File: src/rtl/fetch_stage_pkg.sv
// rtl/fetch_stage_pkg.sv - shared opcodes, bubble encoding and fetch state for the 16-bit pipeline
package fetch_stage_pkg;

  localparam logic [4:0] OP_HALT = 5'b00000;
  localparam logic [4:0] OP_NOP  = 5'b00001;
  localparam logic [4:0] OP_BEQZ = 5'b01000;
  localparam logic [4:0] OP_BNEZ = 5'b01001;
  localparam logic [4:0] OP_BLTZ = 5'b01010;
  localparam logic [4:0] OP_BGEZ = 5'b01011;
  localparam logic [4:0] OP_J    = 5'b01100;
  localparam logic [4:0] OP_JR   = 5'b01101;
  localparam logic [4:0] OP_JAL  = 5'b01110;
  localparam logic [4:0] OP_JALR = 5'b01111;

  localparam logic [15:0] NOP_INSTR = 16'h0800;

  typedef enum logic [0:0] {
    ST_RUN    = 1'b0,
    ST_HALTED = 1'b1
  } fetch_state_t;

  typedef struct packed {
    logic [15:0] instr;
    logic [15:0] pc2;
    logic        valid;
  } if_id_t;

  function automatic logic is_halt(input logic [15:0] instr);
    return instr[15:11] == OP_HALT;
  endfunction

endpackage

File: src/rtl/if_id_reg.sv
// rtl/if_id_reg.sv - IF/ID pipeline register; flush loads a bubble, hold keeps contents
module if_id_reg
  import fetch_stage_pkg::*;
#(
  parameter logic [15:0] NOP = NOP_INSTR
) (
  input  logic   clk,
  input  logic   rst,
  input  logic   hold,
  input  logic   flush,
  input  if_id_t d,
  output if_id_t q
);

  localparam if_id_t BUBBLE = '{instr: NOP, pc2: 16'h0000, valid: 1'b0};

  // flush outranks hold so a squash never gets stuck behind a stall
  always_ff @(posedge clk or posedge rst) begin
    if (rst) begin
      q <= BUBBLE;
    end else if (flush) begin
      q <= BUBBLE;
    end else if (!hold) begin
      q <= d;
    end
  end

endmodule

File: src/rtl/fetch_stage.sv
// rtl/fetch_stage.sv - PC, fetch FSM, redirect/bubble injection and bubble counter
module fetch_stage
  import fetch_stage_pkg::*;
#(
  parameter logic [15:0] RESET_PC  = 16'h0000,
  parameter logic [15:0] NOP_INSTR = 16'h0800,
  parameter int          CNT_W     = 16
) (
  input  logic             clk,
  input  logic             rst,
  output logic [15:0]      imem_addr,
  input  logic [15:0]      imem_data,
  input  logic             imem_stall,
  input  logic             control_hazard,
  input  logic             stall_decode,
  input  logic             redirect_valid,
  input  logic [15:0]      redirect_target,
  output logic [15:0]      instr_decode,
  output logic [15:0]      pc2_decode,
  output logic             valid_decode,
  output logic             halted,
  output logic [CNT_W-1:0] bubble_count
);

  fetch_state_t state, next_state;
  logic [15:0]  pc, pc_next, pc_plus2;
  logic         flush, hold;
  if_id_t       if_id_d, if_id_q;

  assign pc_plus2  = pc + 16'd2;
  assign imem_addr = pc;

  always_ff @(posedge clk or posedge rst) begin
    if (rst) state <= ST_RUN;
    else     state <= next_state;
  end

  always_comb begin
    next_state = state;
    if (redirect_valid) begin
      next_state = ST_RUN;
    end else if (state == ST_RUN && !stall_decode && !control_hazard &&
                 !imem_stall && is_halt(imem_data)) begin
      next_state = ST_HALTED;
    end
  end

  // priority: redirect > stall_decode > control_hazard > imem_stall > fetch
  always_comb begin
    pc_next = pc;
    flush   = 1'b0;
    hold    = 1'b0;
    halted  = (state == ST_HALTED);
    if (redirect_valid) begin
      pc_next = redirect_target & 16'hFFFE;
      flush   = 1'b1;
    end else if (stall_decode) begin
      hold = 1'b1;
    end else if (state == ST_HALTED || control_hazard || imem_stall) begin
      flush = 1'b1;
    end else if (!is_halt(imem_data)) begin
      pc_next = pc_plus2;
    end
  end

  always_ff @(posedge clk or posedge rst) begin
    if (rst) pc <= RESET_PC;
    else     pc <= pc_next;
  end

  always_ff @(posedge clk or posedge rst) begin
    if (rst) begin
      bubble_count <= '0;
    end else if (flush && bubble_count != {CNT_W{1'b1}}) begin
      bubble_count <= bubble_count + 1'b1;
    end
  end

  assign if_id_d = '{instr: imem_data, pc2: pc_plus2, valid: 1'b1};

  if_id_reg #(.NOP(NOP_INSTR)) u_if_id (
    .clk   (clk),
    .rst   (rst),
    .hold  (hold),
    .flush (flush),
    .d     (if_id_d),
    .q     (if_id_q)
  );

  assign instr_decode = if_id_q.instr;
  assign pc2_decode   = if_id_q.pc2;
  assign valid_decode = if_id_q.valid;

endmodule
File: config.mk
export PLATFORM = ihp-sg13g2
export DESIGN_NAME = fetch_stage
export DESIGN_NICKNAME = d
export VERILOG_FILES = /design/src/rtl/fetch_stage_pkg.sv /design/src/rtl/if_id_reg.sv /design/src/rtl/fetch_stage.sv
export SDC_FILE = /design/constraint.sdc
export NUM_CORES = 1
export LEC_CHECK = 0
export BUFFER_PORTS_ARGS = -buffer_cell sg13g2_buf_2
export CAP_MARGIN = 20
export CORE_MARGIN = 25
export CORE_UTILIZATION = 53
export DETAILED_ROUTE_END_ITERATION = 6
export GPL_ROUTABILITY_DRIVEN = 0
export GPL_TIMING_DRIVEN = 0
export PLACE_DENSITY_LB_ADDON = 0.3
export REMOVE_ABC_BUFFERS = 1
export SYNTH_ARGS = -nofsm -noshare
export SYNTH_HDL_FRONTEND = slang
export SYNTH_SLANG_ARGS = --single-unit
File: constraint.sdc
create_clock -name clk -period 1.8 [get_ports clk]
set_input_delay 0.18 -clock clk [delete_from_list [all_inputs] [get_ports clk]]
set_output_delay 0.18 -clock clk [all_outputs]
set_load 0.05 [all_outputs]
File: ihp-sg13g2_excerpts/config.mk
# Some lines of ihp-sg13g2/config.mk
# The design's config.mk overrides what is set with ?=.
export DONT_USE_CELLS += \
sg13g2_lgcp_1 \
sg13g2_sighold \
sg13g2_slgcp_1 \
sg13g2_dfrbp_2
export MIN_ROUTING_LAYER    ?= Metal2
export MAX_ROUTING_LAYER    ?= Metal5
File: ihp-sg13g2_excerpts/tech.lef
# Some lines of ihp-sg13g2/lef/sg13g2_tech.lef
LAYER Metal1
  TYPE ROUTING ;
  DIRECTION HORIZONTAL ;
  PITCH 0.42 ;
  WIDTH 0.16 ;
END Metal1
LAYER Metal2
  TYPE ROUTING ;
  DIRECTION VERTICAL ;
  PITCH 0.48 ;
  WIDTH 0.20 ;
END Metal2
LAYER Metal3
  TYPE ROUTING ;
  DIRECTION HORIZONTAL ;
  PITCH 0.42 ;
  WIDTH 0.20 ;
END Metal3
LAYER Metal4
  TYPE ROUTING ;
  DIRECTION VERTICAL ;
  PITCH 0.48 ;
  WIDTH 0.20 ;
END Metal4
LAYER Metal5
  TYPE ROUTING ;
  DIRECTION HORIZONTAL ;
  PITCH 0.42 ;
  WIDTH 0.20 ;
END Metal5
# Some lines of ihp-sg13g2/lef/sg13g2_stdcell.lef
SITE CoreSite
  CLASS CORE ;
  SIZE 0.48 BY 3.78 ;
END CoreSite
File: ihp-sg13g2_excerpts/setRC.tcl
# Some lines of ihp-sg13g2/setRC.tcl
# kohm/um and pF/um, for estimates until the routed wires are extracted.
set_layer_rc -layer Metal2 -resistance 2.53519E-03 -capacitance 1.69121E-04
set_layer_rc -layer Metal3 -resistance 1.54329E-03 -capacitance 1.82832E-04
set_layer_rc -layer Metal4 -resistance 6.31424E-04 -capacitance 1.66454E-04
set_layer_rc -layer Metal5 -resistance 6.84051E-04 -capacitance 8.57431E-05
set_wire_rc -signal -resistance 2.07259E-03 -capacitance 1.73072E-04
set_wire_rc -clock -resistance 2.48603E-03 -capacitance 1.44812E-04
File: ihp-sg13g2_excerpts/cells.lib
/* Excerpt of the cell library that the flow read, with its values unchanged. It holds, for a
   selection of cell families, the type with the most total area after synthesis of run 1. Some
   cells of the worst setup path after synthesis of run 1 are included. Some of that path's arcs
   have their delay table, with only the index points near the path's slews and loads. The other
   tables are samples, cut to their first index points. Other cells, attributes and tables are
   omitted. */
/* ihp-sg13g2/lib/sg13g2_stdcell_typ_1p20V_25C.lib */
library (sg13g2_stdcell_typ_1p20V_25C) {
  delay_model : table_lookup;
  capacitive_load_unit (1,pf);
  leakage_power_unit : "1pW";
  time_unit : "1ns";
  voltage_unit : "1V";
  nom_temperature : 25;
  nom_voltage : 1.2;
  operating_conditions (sg13g2_stdcell_typ_1p20V_25C) {
    process : 1;
    temperature : 25;
    voltage : 1.2;
  }
  power_lut_template (POWER_7x7ds1) {
    variable_1 : input_transition_time;
    variable_2 : total_output_net_capacitance;
  }
  lu_table_template (TIMING_DELAY_7x7ds1) {
    variable_1 : input_net_transition;
    variable_2 : total_output_net_capacitance;
  }
  power_lut_template (passive_POWER_7x1ds1) {
    variable_1 : input_transition_time;
  }
  cell (sg13g2_a22oi_1) {
    area : 10.8486;
    cell_leakage_power : 138.865;
    pin (Y) {
      direction : "output";
      function : "!((A1*A2)+(B1*B2))";
      max_capacitance : 0.3;
    }
    pin (A1) {
      direction : "input";
      capacitance : 0.00310361;
    }
    pin (A2) {
      direction : "input";
      capacitance : 0.00309569;
    }
    pin (B1) {
      direction : "input";
      capacitance : 0.00303787;
    }
    pin (B2) {
      direction : "input";
      capacitance : 0.00301539;
    }
  }
  cell (sg13g2_and4_2) {
    area : 16.3296;
    pin (X) {
      direction : "output";
      function : "(A*B*C*D)";
      max_capacitance : 0.6;
      timing () {
        related_pin : "A";
        timing_sense : positive_unate;
        timing_type : combinational;
        cell_rise (TIMING_DELAY_7x7ds1) {
          index_1 ("0.0186, 0.0966, 0.174");
          index_2 ("0.001, 0.0468");
          values ( \
            "0.14227, 0.241777", \
            "0.174226, 0.273951", \
            "0.202519, 0.303009" \
          );
        }
      }
    }
    pin (A) {
      direction : "input";
      capacitance : 0.00237367;
    }
    pin (B) {
      direction : "input";
      capacitance : 0.00249258;
    }
    pin (C) {
      direction : "input";
      capacitance : 0.00249039;
    }
    pin (D) {
      direction : "input";
      capacitance : 0.0024971;
    }
  }
  cell (sg13g2_buf_8) {
    area : 23.5872;
    pin (X) {
      direction : "output";
      function : "A";
      max_capacitance : 2.4;
      timing () {
        related_pin : "A";
        timing_sense : positive_unate;
        timing_type : combinational;
        cell_rise (TIMING_DELAY_7x7ds1) {
          index_1 ("0.0966, 0.174, 0.3294");
          index_2 ("0.001, 0.1872");
          values ( \
            "0.0936785, 0.167695", \
            "0.118276, 0.194256", \
            "0.153844, 0.234287" \
          );
        }
      }
    }
    pin (A) {
      direction : "input";
      capacitance : 0.00856578;
    }
  }
  cell (sg13g2_dfrbpq_1) {
    area : 48.9888;
    cell_leakage_power : 510.516;
    pin (Q) {
      direction : "output";
      function : "IQ";
      max_capacitance : 0.3;
      timing () {
        related_pin : "CLK";
        timing_sense : non_unate;
        timing_type : rising_edge;
        cell_rise (TIMING_DELAY_7x7ds1) {
          index_1 ("0.0186, 0.0966, 0.174");
          index_2 ("0.039, 0.0648");
          values ( \
            "0.264872, 0.336742", \
            "0.303134, 0.374646", \
            "0.328671, 0.400172" \
          );
        }
      }
    }
    pin (CLK) {
      direction : "input";
      capacitance : 0.00276968;
      internal_power () {
        rise_power (passive_POWER_7x1ds1) {
          index_1 ("0.0186, 0.0966");
          values ( \
            "0.0110468, 0.0106605" \
          );
        }
      }
    }
    pin (D) {
      direction : "input";
      capacitance : 0.00141962;
    }
    pin (RESET_B) {
      direction : "input";
      capacitance : 0.00508666;
    }
    ff (IQ,IQN) {
      clear : "RESET_B'";
      clocked_on : "CLK";
      next_state : "D";
    }
  }
  cell (sg13g2_nand2_1) {
    area : 7.2576;
    cell_leakage_power : 81.2456;
    pin (Y) {
      direction : "output";
      function : "!(A*B)";
      max_capacitance : 0.3;
      internal_power () {
        related_pin : "B";
        rise_power (POWER_7x7ds1) {
          index_1 ("0.0186, 0.0966, 0.174");
          index_2 ("0.001, 0.0234");
          values ( \
            "0.00191815, 0.00206323", \
            "0.00176814, 0.00192937", \
            "0.00188254, 0.00186873" \
          );
        }
      }
    }
    pin (A) {
      direction : "input";
      capacitance : 0.00288593;
    }
    pin (B) {
      direction : "input";
      capacitance : 0.00297812;
    }
  }
  cell (sg13g2_nand4_1) {
    area : 10.8864;
    pin (Y) {
      direction : "output";
      function : "!(A*B*C*D)";
      max_capacitance : 0.3;
      timing () {
        related_pin : "C";
        timing_sense : negative_unate;
        timing_type : combinational;
        cell_rise (TIMING_DELAY_7x7ds1) {
          index_1 ("0.0186, 0.0966");
          index_2 ("0.001, 0.0234");
          values ( \
            "0.0334166, 0.0978735", \
            "0.06469, 0.141592" \
          );
        }
        cell_fall (TIMING_DELAY_7x7ds1) {
          index_1 ("0.0186, 0.0966, 0.174");
          index_2 ("0.001, 0.0234");
          values ( \
            "0.0791897, 0.257114", \
            "0.10484, 0.287102", \
            "0.122763, 0.31317" \
          );
        }
      }
    }
    pin (A) {
      direction : "input";
      capacitance : 0.00287103;
    }
    pin (B) {
      direction : "input";
      capacitance : 0.00301034;
    }
    pin (C) {
      direction : "input";
      capacitance : 0.00302907;
    }
    pin (D) {
      direction : "input";
      capacitance : 0.00299934;
    }
  }
  cell (sg13g2_o21ai_1) {
    area : 9.072;
    cell_leakage_power : 126.64;
    pin (Y) {
      direction : "output";
      function : "!((A1+A2)*B1)";
      max_capacitance : 0.3;
    }
    pin (A1) {
      direction : "input";
      capacitance : 0.00337155;
    }
    pin (A2) {
      direction : "input";
      capacitance : 0.0033406;
    }
    pin (B1) {
      direction : "input";
      capacitance : 0.00320963;
    }
  }
  cell (sg13g2_or4_1) {
    area : 14.5152;
    cell_leakage_power : 124.109;
    pin (X) {
      direction : "output";
      function : "(A+B+C+D)";
      max_capacitance : 0.3;
      timing () {
        related_pin : "C";
        timing_sense : positive_unate;
        timing_type : combinational;
        cell_fall (TIMING_DELAY_7x7ds1) {
          index_1 ("0.174, 0.3294");
          index_2 ("0.001, 0.0234");
          values ( \
            "0.213231, 0.301363", \
            "0.247228, 0.338341" \
          );
        }
      }
    }
    pin (A) {
      direction : "input";
      capacitance : 0.00258785;
    }
    pin (B) {
      direction : "input";
      capacitance : 0.00249715;
    }
    pin (C) {
      direction : "input";
      capacitance : 0.00246439;
    }
    pin (D) {
      direction : "input";
      capacitance : 0.00238229;
    }
  }
}
### Use of the excerpt's cells after synthesis of run 1

Cells by type
* dfrbpq_1: count 64, total area 3135.3 µm²
* nand2_1: count 37, total area 268.5 µm²
* o21ai_1: count 27, total area 244.9 µm²
* a22oi_1: count 19, total area 206.1 µm²
* or4_1: count 11, total area 159.7 µm²
* nand4_1: count 7, total area 76.2 µm²
* buf_8: count 1, total area 23.6 µm²
* and4_2: count 1, total area 16.3 µm²
* types not in the excerpt (24): count 181, total area 1774.5 µm²
* all cells: count 348, total area 5905.2 µm²

### Worst setup path after synthesis of run 1, arc by arc

OpenSTA, ideal clock, no wires.

* kind: flip-flop to flip-flop
* launch clock arrival: 0.0000 ns

Arc by arc
* dfrbpq_1: arc CLK->Q, transitions rise->rise, input slew 0.0000 ns, output load 0.0587 pF, cell delay 0.3107 ns
* buf_8: arc A->X, transitions rise->rise, input slew 0.2446 ns, output load 0.0290 pF, cell delay 0.1462 ns
* and4_2: arc A->X, transitions rise->rise, input slew 0.0381 ns, output load 0.0154 pF, cell delay 0.1815 ns
* nand4_1: arc C->Y, transitions rise->fall, input slew 0.0712 ns, output load 0.0161 pF, cell delay 0.2181 ns
* or4_1: arc C->X, transitions fall->fall, input slew 0.2457 ns, output load 0.0029 pF, cell delay 0.2366 ns
* nand4_1: arc C->Y, transitions fall->rise, input slew 0.0450 ns, output load 0.0014 pF, cell delay 0.0452 ns

* arrival time: 1.1384 ns
* data required time: 1.6768 ns
* setup slack: 0.5384 ns

==> flow_summary.json, run 1 <==
{
  "core_um2": 10700,
  "grt_pass1_vias": 3079,
  "crit_chain": "nand4_1, nor4_1, xnor2_1, o21ai_1",
  "row_count": 27,
  "design.portCount": 104,
  "status": "finished with violations",
  "slew_headroom": 0.787,
  "crit-reg2reg-launch": "imem_addr[2]",
  "yosysTopAreaCell": "dfrbpq_1",
  "ys_seq_area_frac": 0.531,
  "nNetsFinal": 522,
  "io_buffers": 100,
  "hold_path_depth": 3,
  "placed_cells": 464,
  "grt_pass1_wl_um": 20600,
  "dieArea_um2": 24200,
  "synth_warnings": 1,
  "power_switching_share": 0.235,
  "endpoint_kind": "flip-flop",
  "post-cts-setup-buffer-count": 0,
  "criticalPathCategory": "flip-flop to flip-flop",
  "min_from": "redirect_target[1]",
  "area_delta_synth_final_pct": 23.7,
  "layout-drive-gt1-share": 0.255,
  "worstHoldEndpoint": "imem_addr[1]",
  "setup_viol": 0,
  "fill_cells": 567,
  "htreeDepth": 4,
  "cts_tree": "built",
  "root_buffer": "buf_4",
  "wire_per_inst_um": 28.2,
  "hp-class": "input port to flip-flop",
  "worstPathRequired_ps": 2000,
  "clock_latency_ps": 330,
  "max-cap-violations": 0,
  "clkPwrFrac": 0.271,
  "worst_pin_slew_ps": 533,
  "instances_no_fill": 482,
  "cp.arrival_ps": 1740,
  "violations": "fanout limit",
  "first_iter_violations": 183,
  "intPower_w": 0.00296,
  "powerDensity_nw_per_um2": 529,
  "p_comb_frac": 0.164,
  "cpPeakStageDelay_ps": 490,
  "synthTopCellsByArea": "dfrbpq_1, nand2_1, o21ai_1",
  "syn_area_per_cell_um2": 17.0,
  "routed_wl_um": 13600,
  "grt_remaining_overflow": 0,
  "hpwl_um": 10900,
  "path_clk_slew_ps": 30,
  "fmax_ghz": 0.649,
  "vias": 2962,
  "start_util": 0.550,
  "antenna_left": 0,
  "finalHoldViolCount": 0,
  "leakagePower_nw": 249,
  "reg2reg_slack_ps": 260,
  "num_antenna_cells": 0,
  "numCtsBuffers": 17,
  "ctsHoldBuffers": 0,
  "grt_max_degree": 17,
  "ctsResizeCount": 0,
  "timing.rr.end": "u_if_id.q[15]",
  "grt_usage": 0.0766,
  "place_ws_ps": 36.3,
  "crit_path_start_kind": "flip-flop",
  "fin_skew_ps": 3.12,
  "synth_top_area_share": 0.531,
  "vdd_ir_drop_max_uv": 3970,
  "ys_seq_elements": 64,
  "setup_ws_ps": 259,
  "cp_slowest_cell": "nand4_1",
  "grt_setup_unrepaired": "no",
  "die_h_um": 156,
  "seq_power_share": 0.565,
  "tapCellCount": 0,
  "synth_area_um2": 5910,
  "antenna_found_initial": 0,
  "r2r_cells": 4,
  "clock_sink_count": 64,
  "vias_per_cell": 6.15,
  "fin_crit_ps": 1540,
  "setup_tns_ps": 0,
  "synthCells": 348,
  "fin_crit_sh": 0.856,
  "drc": 0,
  "critPathMaxFanout": 8,
  "drv_fanout": 1,
  "clockBufferDepth": 2,
  "p_total_w": 0.00387,
  "final_util": 0.681,
  "die_w_um": 156,
  "power.switching_w": 0.000908,
  "drv_slew": 0,
  "first_pass_iters": 4,
  "synth_cell_types": 32
}
[through the flow]
stage	instance area, um2	hold slack (ps)
floorplan	5730	233
global placement	6640	271
detailed placement	6900	277
CTS	7290	8.83
global route	7300	3.68
finish	7300	24.1
[logic make-up (layout without fill, tap and decap cells)]
family / after synthesis / in the layout / share of synthesized area
AND/OR/NAND/NOR: 146 / 146 / 0.241
AO/OA/AOI/OAI: 63 / 63 / 0.106
buffers and inverters: 50 / 183 / 0.0581
multiplexers: 7 / 7 / 0.0215
other: 1 / 2 / 0.00123
flip-flops: 64 / 64 / 0.531
XOR/XNOR: 17 / 17 / 0.0418
[worst max-delay path by stage]
stage,startpoint,endpoint,slack [ps],depth (start not counted)
after floorplan,stall_decode,bubble_count[7],280,4
after global placement,redirect_valid,bubble_count[7],-600,5
after detailed placement,redirect_valid,bubble_count[7],40,9
after CTS,imem_addr[2],u_if_id.q[14],270,4
after global routing,imem_addr[2],u_if_id.q[14],130,4
final,imem_addr[2],u_if_id.q[15],260,4
[layout by cell type (no fill, tap or decap), drive strengths merged, types with 2 or more instances in the layout]
cell type  count
inv           29
dfrbpq        64
nand2         37
a21o           5
buf          153
xnor2         11
or4           11
and2           2
xor2           6
nor4          11
a21oi         12
o21ai         27
nand2b         4
nor2b         11
tielo          2
and4           3
or3            5
or2            2
nor2          14
and3           3
nand4          7
nor3           9
a22oi         19
nand3         26
mux2           7
[worst max-delay path, delay by kind of cell, from the launching register on]
kind	cells	cell delay (ps)
AOI/OAI and AO/OA	1	70
xor gates and xnor gates	1	170
DFF	1	260
and+or+nand+nor	2	910
[registers in the layout, summed over array words and instances (netlist names)]
signal        count
bubble_count     16
halted            1
imem_addr        15
u_if_id.q        32
[cells in the mapped netlist]
| master | number |
|---|---|
| and2_1 | 2 |
| and3_1 | 3 |
| buf_2 | 5 |
| buf_4 | 1 |
| nand3_1 | 26 |
| a21o_1 | 5 |
| xnor2_1 | 11 |
| nor4_1 | 7 |
| xor2_1 | 6 |
| dfrbpq_1 | 64 |
| and4_1 | 2 |
| nor2_1 | 13 |
| buf_8 | 1 |
| nand2b_1 | 4 |
| nand2_1 | 37 |
| nand3b_1 | 1 |
| a22oi_1 | 19 |
| mux2_1 | 7 |
| nor4_2 | 4 |
| a21oi_1 | 12 |
| inv_1 | 29 |
| nor3_1 | 9 |
| and4_2 | 1 |
| or3_1 | 5 |
| tielo | 1 |
| or2_1 | 2 |
| or4_1 | 11 |
| nor2b_1 | 11 |
| o21ai_1 | 27 |
| nand4_1 | 7 |
| buf_1 | 14 |
| nor2_2 | 1 |
[area by class of cell]
cell class	instances	area, um2	area share
flip-flops and latches	64	3140	0.429
multi-input cells	233	2420	0.331
repair buffers	137	1180	0.162
clock buffers	17	392	0.0537
inverters	29	158	0.0216
tie cells	2	14.5	0.00199
[layer usage]
layer	GRT usage	wire (um)
Metal5	0	0
Metal4	0.00380	386
Metal3	0.123	6260
Metal2	0.187	6960
[power groups by stage]
stage / clock network (W) / logic (W) / registers [W]
detailed placement: 0 / 0.000639 / 0.00220
finish: 0.00105 / 0.000632 / 0.00218
global placement: 0 / 0.000595 / 0.00221
floorplan: 0 / 0.000192 / 0.00241
global route: 0.00112 / 0.000682 / 0.00220
CTS: 0.00106 / 0.000639 / 0.00218
(Power assumes the default switching activity.)
==> inputs of run 2 (changes only) <==
==> constraint.sdc (replaced) <==
create_clock -name clk -period 1.8 [get_ports clk]
set_input_delay 0.36 -clock clk [delete_from_list [all_inputs] [get_ports clk]]
set_output_delay 0.36 -clock clk [all_outputs]
set_load 0.05 [all_outputs]
==> run 2 against run 1 <==
Against the previous run: the flow still finishes with violations (fanout limit); clock power is essentially flat; critical path type is now input port to flip-flop; hold slack gained 170 ps; non-clock buffer count shrank 1; sequential share of layout area grew 0.096 points; first-iteration DRC count grew 8.7%.
==> flow_summary.json, run 2 (synthesis gave the netlist of run 1 again) <==
{
  "final_common_cell": "buf_2",
  "tapCellCount": 0,
  "layout-drive-gt1-share": 0.256,
  "setup_tns_ps": 0,
  "clock_latency_ps": 330,
  "start_util": 0.550,
  "post-cts-setup-buffer-count": 0,
  "grt_pass1_wl_um": 20600,
  "fin_area_um2": 7290,
  "antenna_left": 0,
  "grt_setup_unrepaired": "no",
  "design.portCount": 104,
  "violations": "fanout limit",
  "path_clk_slew_ps": 30,
  "routed_wl_um": 13600,
  "instances_no_fill": 481,
  "largest_register_ffs": 32,
  "first_iter_violations": 199,
  "crit_path_start_kind": "input port",
  "nNetsFinal": 521,
  "grt_pass1_vias": 3079,
  "postPlaceCellArea_um2": 6900,
  "slew_headroom": 0.787,
  "placed_cells": 464,
  "first_pass_iters": 4,
  "min_from": "imem_data[11]",
  "ctsHoldBuffers": 0,
  "cts_tree": "built",
  "core_um2": 10700,
  "worst_pin_slew_ps": 534,
  "final_cell_mix": "buf_2, dfrbpq_1, nand2_1",
  "htreeDepth": 4,
  "root_buffer": "buf_4",
  "wire_per_inst_um": 28.2,
  "die_h_um": 156,
  "critPathMaxFanout": 8,
  "die_w_um": 156,
  "max-cap-violations": 0,
  "status": "finished with violations",
  "leakagePower_nw": 250,
  "crit-reg2reg-launch": "imem_addr[2]",
  "fin_crit_sh": 0.887,
  "grt_max_degree": 17,
  "grt_usage": 0.0766,
  "worstHoldEndpoint": "u_if_id.q[28]",
  "vias_per_cell": 6.18,
  "io_buffers": 100,
  "endpoint_kind": "flip-flop",
  "fmax_ghz": 0.626,
  "ctsResizeCount": 0,
  "grt_remaining_overflow": 0,
  "vdd_ir_drop_max_uv": 3970,
  "setup_viol": 0,
  "antenna_found_initial": 0,
  "hold_ws_ps": 199,
  "hp-class": "input port to flip-flop",
  "area_delta_synth_final_pct": 23.4,
  "fin_skew_ps": 4.20,
  "hold_path_depth": 2,
  "drv_slew": 0,
  "largest-register": "u_if_id.q",
  "vias": 2973,
  "row_count": 27,
  "criticalPathCategory": "input port to flip-flop",
  "drc": 0,
  "r2r_cells": 4,
  "worstPathRequired_ps": 2010,
  "numCtsBuffers": 17,
  "dieArea_um2": 24200,
  "timing.rr.end": "u_if_id.q[15]",
  "fin_crit_ps": 1600,
  "place_ws_ps": -144,
  "num_antenna_cells": 0,
  "setup_ws_ps": 203,
  "hpwl_um": 10900,
  "clockBufferDepth": 2,
  "finalHoldViolCount": 0,
  "reg2reg_slack_ps": 260,
  "clock_sink_count": 64,
  "cp.arrival_ps": 1800,
  "drv_fanout": 1,
  "powerDensity_nw_per_um2": 530
}
[run 2: cell count changes in the layout (fill, tap and decap cells not counted)]
cell / previous run / this run
dlygate4sd3_1: 1 / 0
[run 2: where the power goes]
group	total, W	internal [W]	switching, W
Combinational	0.000631	0.000196	0.000435
Clock	0.00105	0.000668	0.000382
Sequential	0.00218	0.00209	0.0000919
Total	0.00386	0.00296	0.000908
[run 2: how the worst max path moves through the flow]
stage               depth (start not counted)               to            from
detailed placement                          9  bubble_count[7]  redirect_valid
finish                                      9  bubble_count[7]  redirect_valid
global placement                            5  bubble_count[7]  redirect_valid
floorplan                                   4  bubble_count[7]    stall_decode
global route                                9  bubble_count[7]  redirect_valid
CTS                                         9  bubble_count[7]  redirect_valid
[run 2: per-stage QoR]
step	util	power, W
floorplan	-	0.00260
global placement	0.618	0.00280
detailed placement	0.643	0.00284
CTS	0.679	0.00388
global route	0.679	0.00399
finish	0.679	0.00386
[run 2: critical path, stage by stage]
cell     delay [ps]
buf_2            50
buf_1           120
buf_1           130
buf_1           180
nor2b_1         110
buf_1           180
nor3_1          340
and3_1          230
xor2_1          100
[run 2: cell type report]
type / instances / area [um2]
clock buffer: 17 / 392
inverter: 29 / 158
multi-input combinational: 233 / 2420
timing repair buffer: 136 / 1170
tie: 2 / 14.5
fill: 569 / 3440
sequential: 64 / 3140
[run 2: metal layers]
layer | up-vias | global-route usage | wire length (um)
Metal1 | 1526 | - | -
Metal2 | 1364 | 0.187 | 6850
Metal3 | 83 | 0.123 | 6260
Metal4 | 0 | 0.00380 | 456
Metal5 | - | 0 | 0
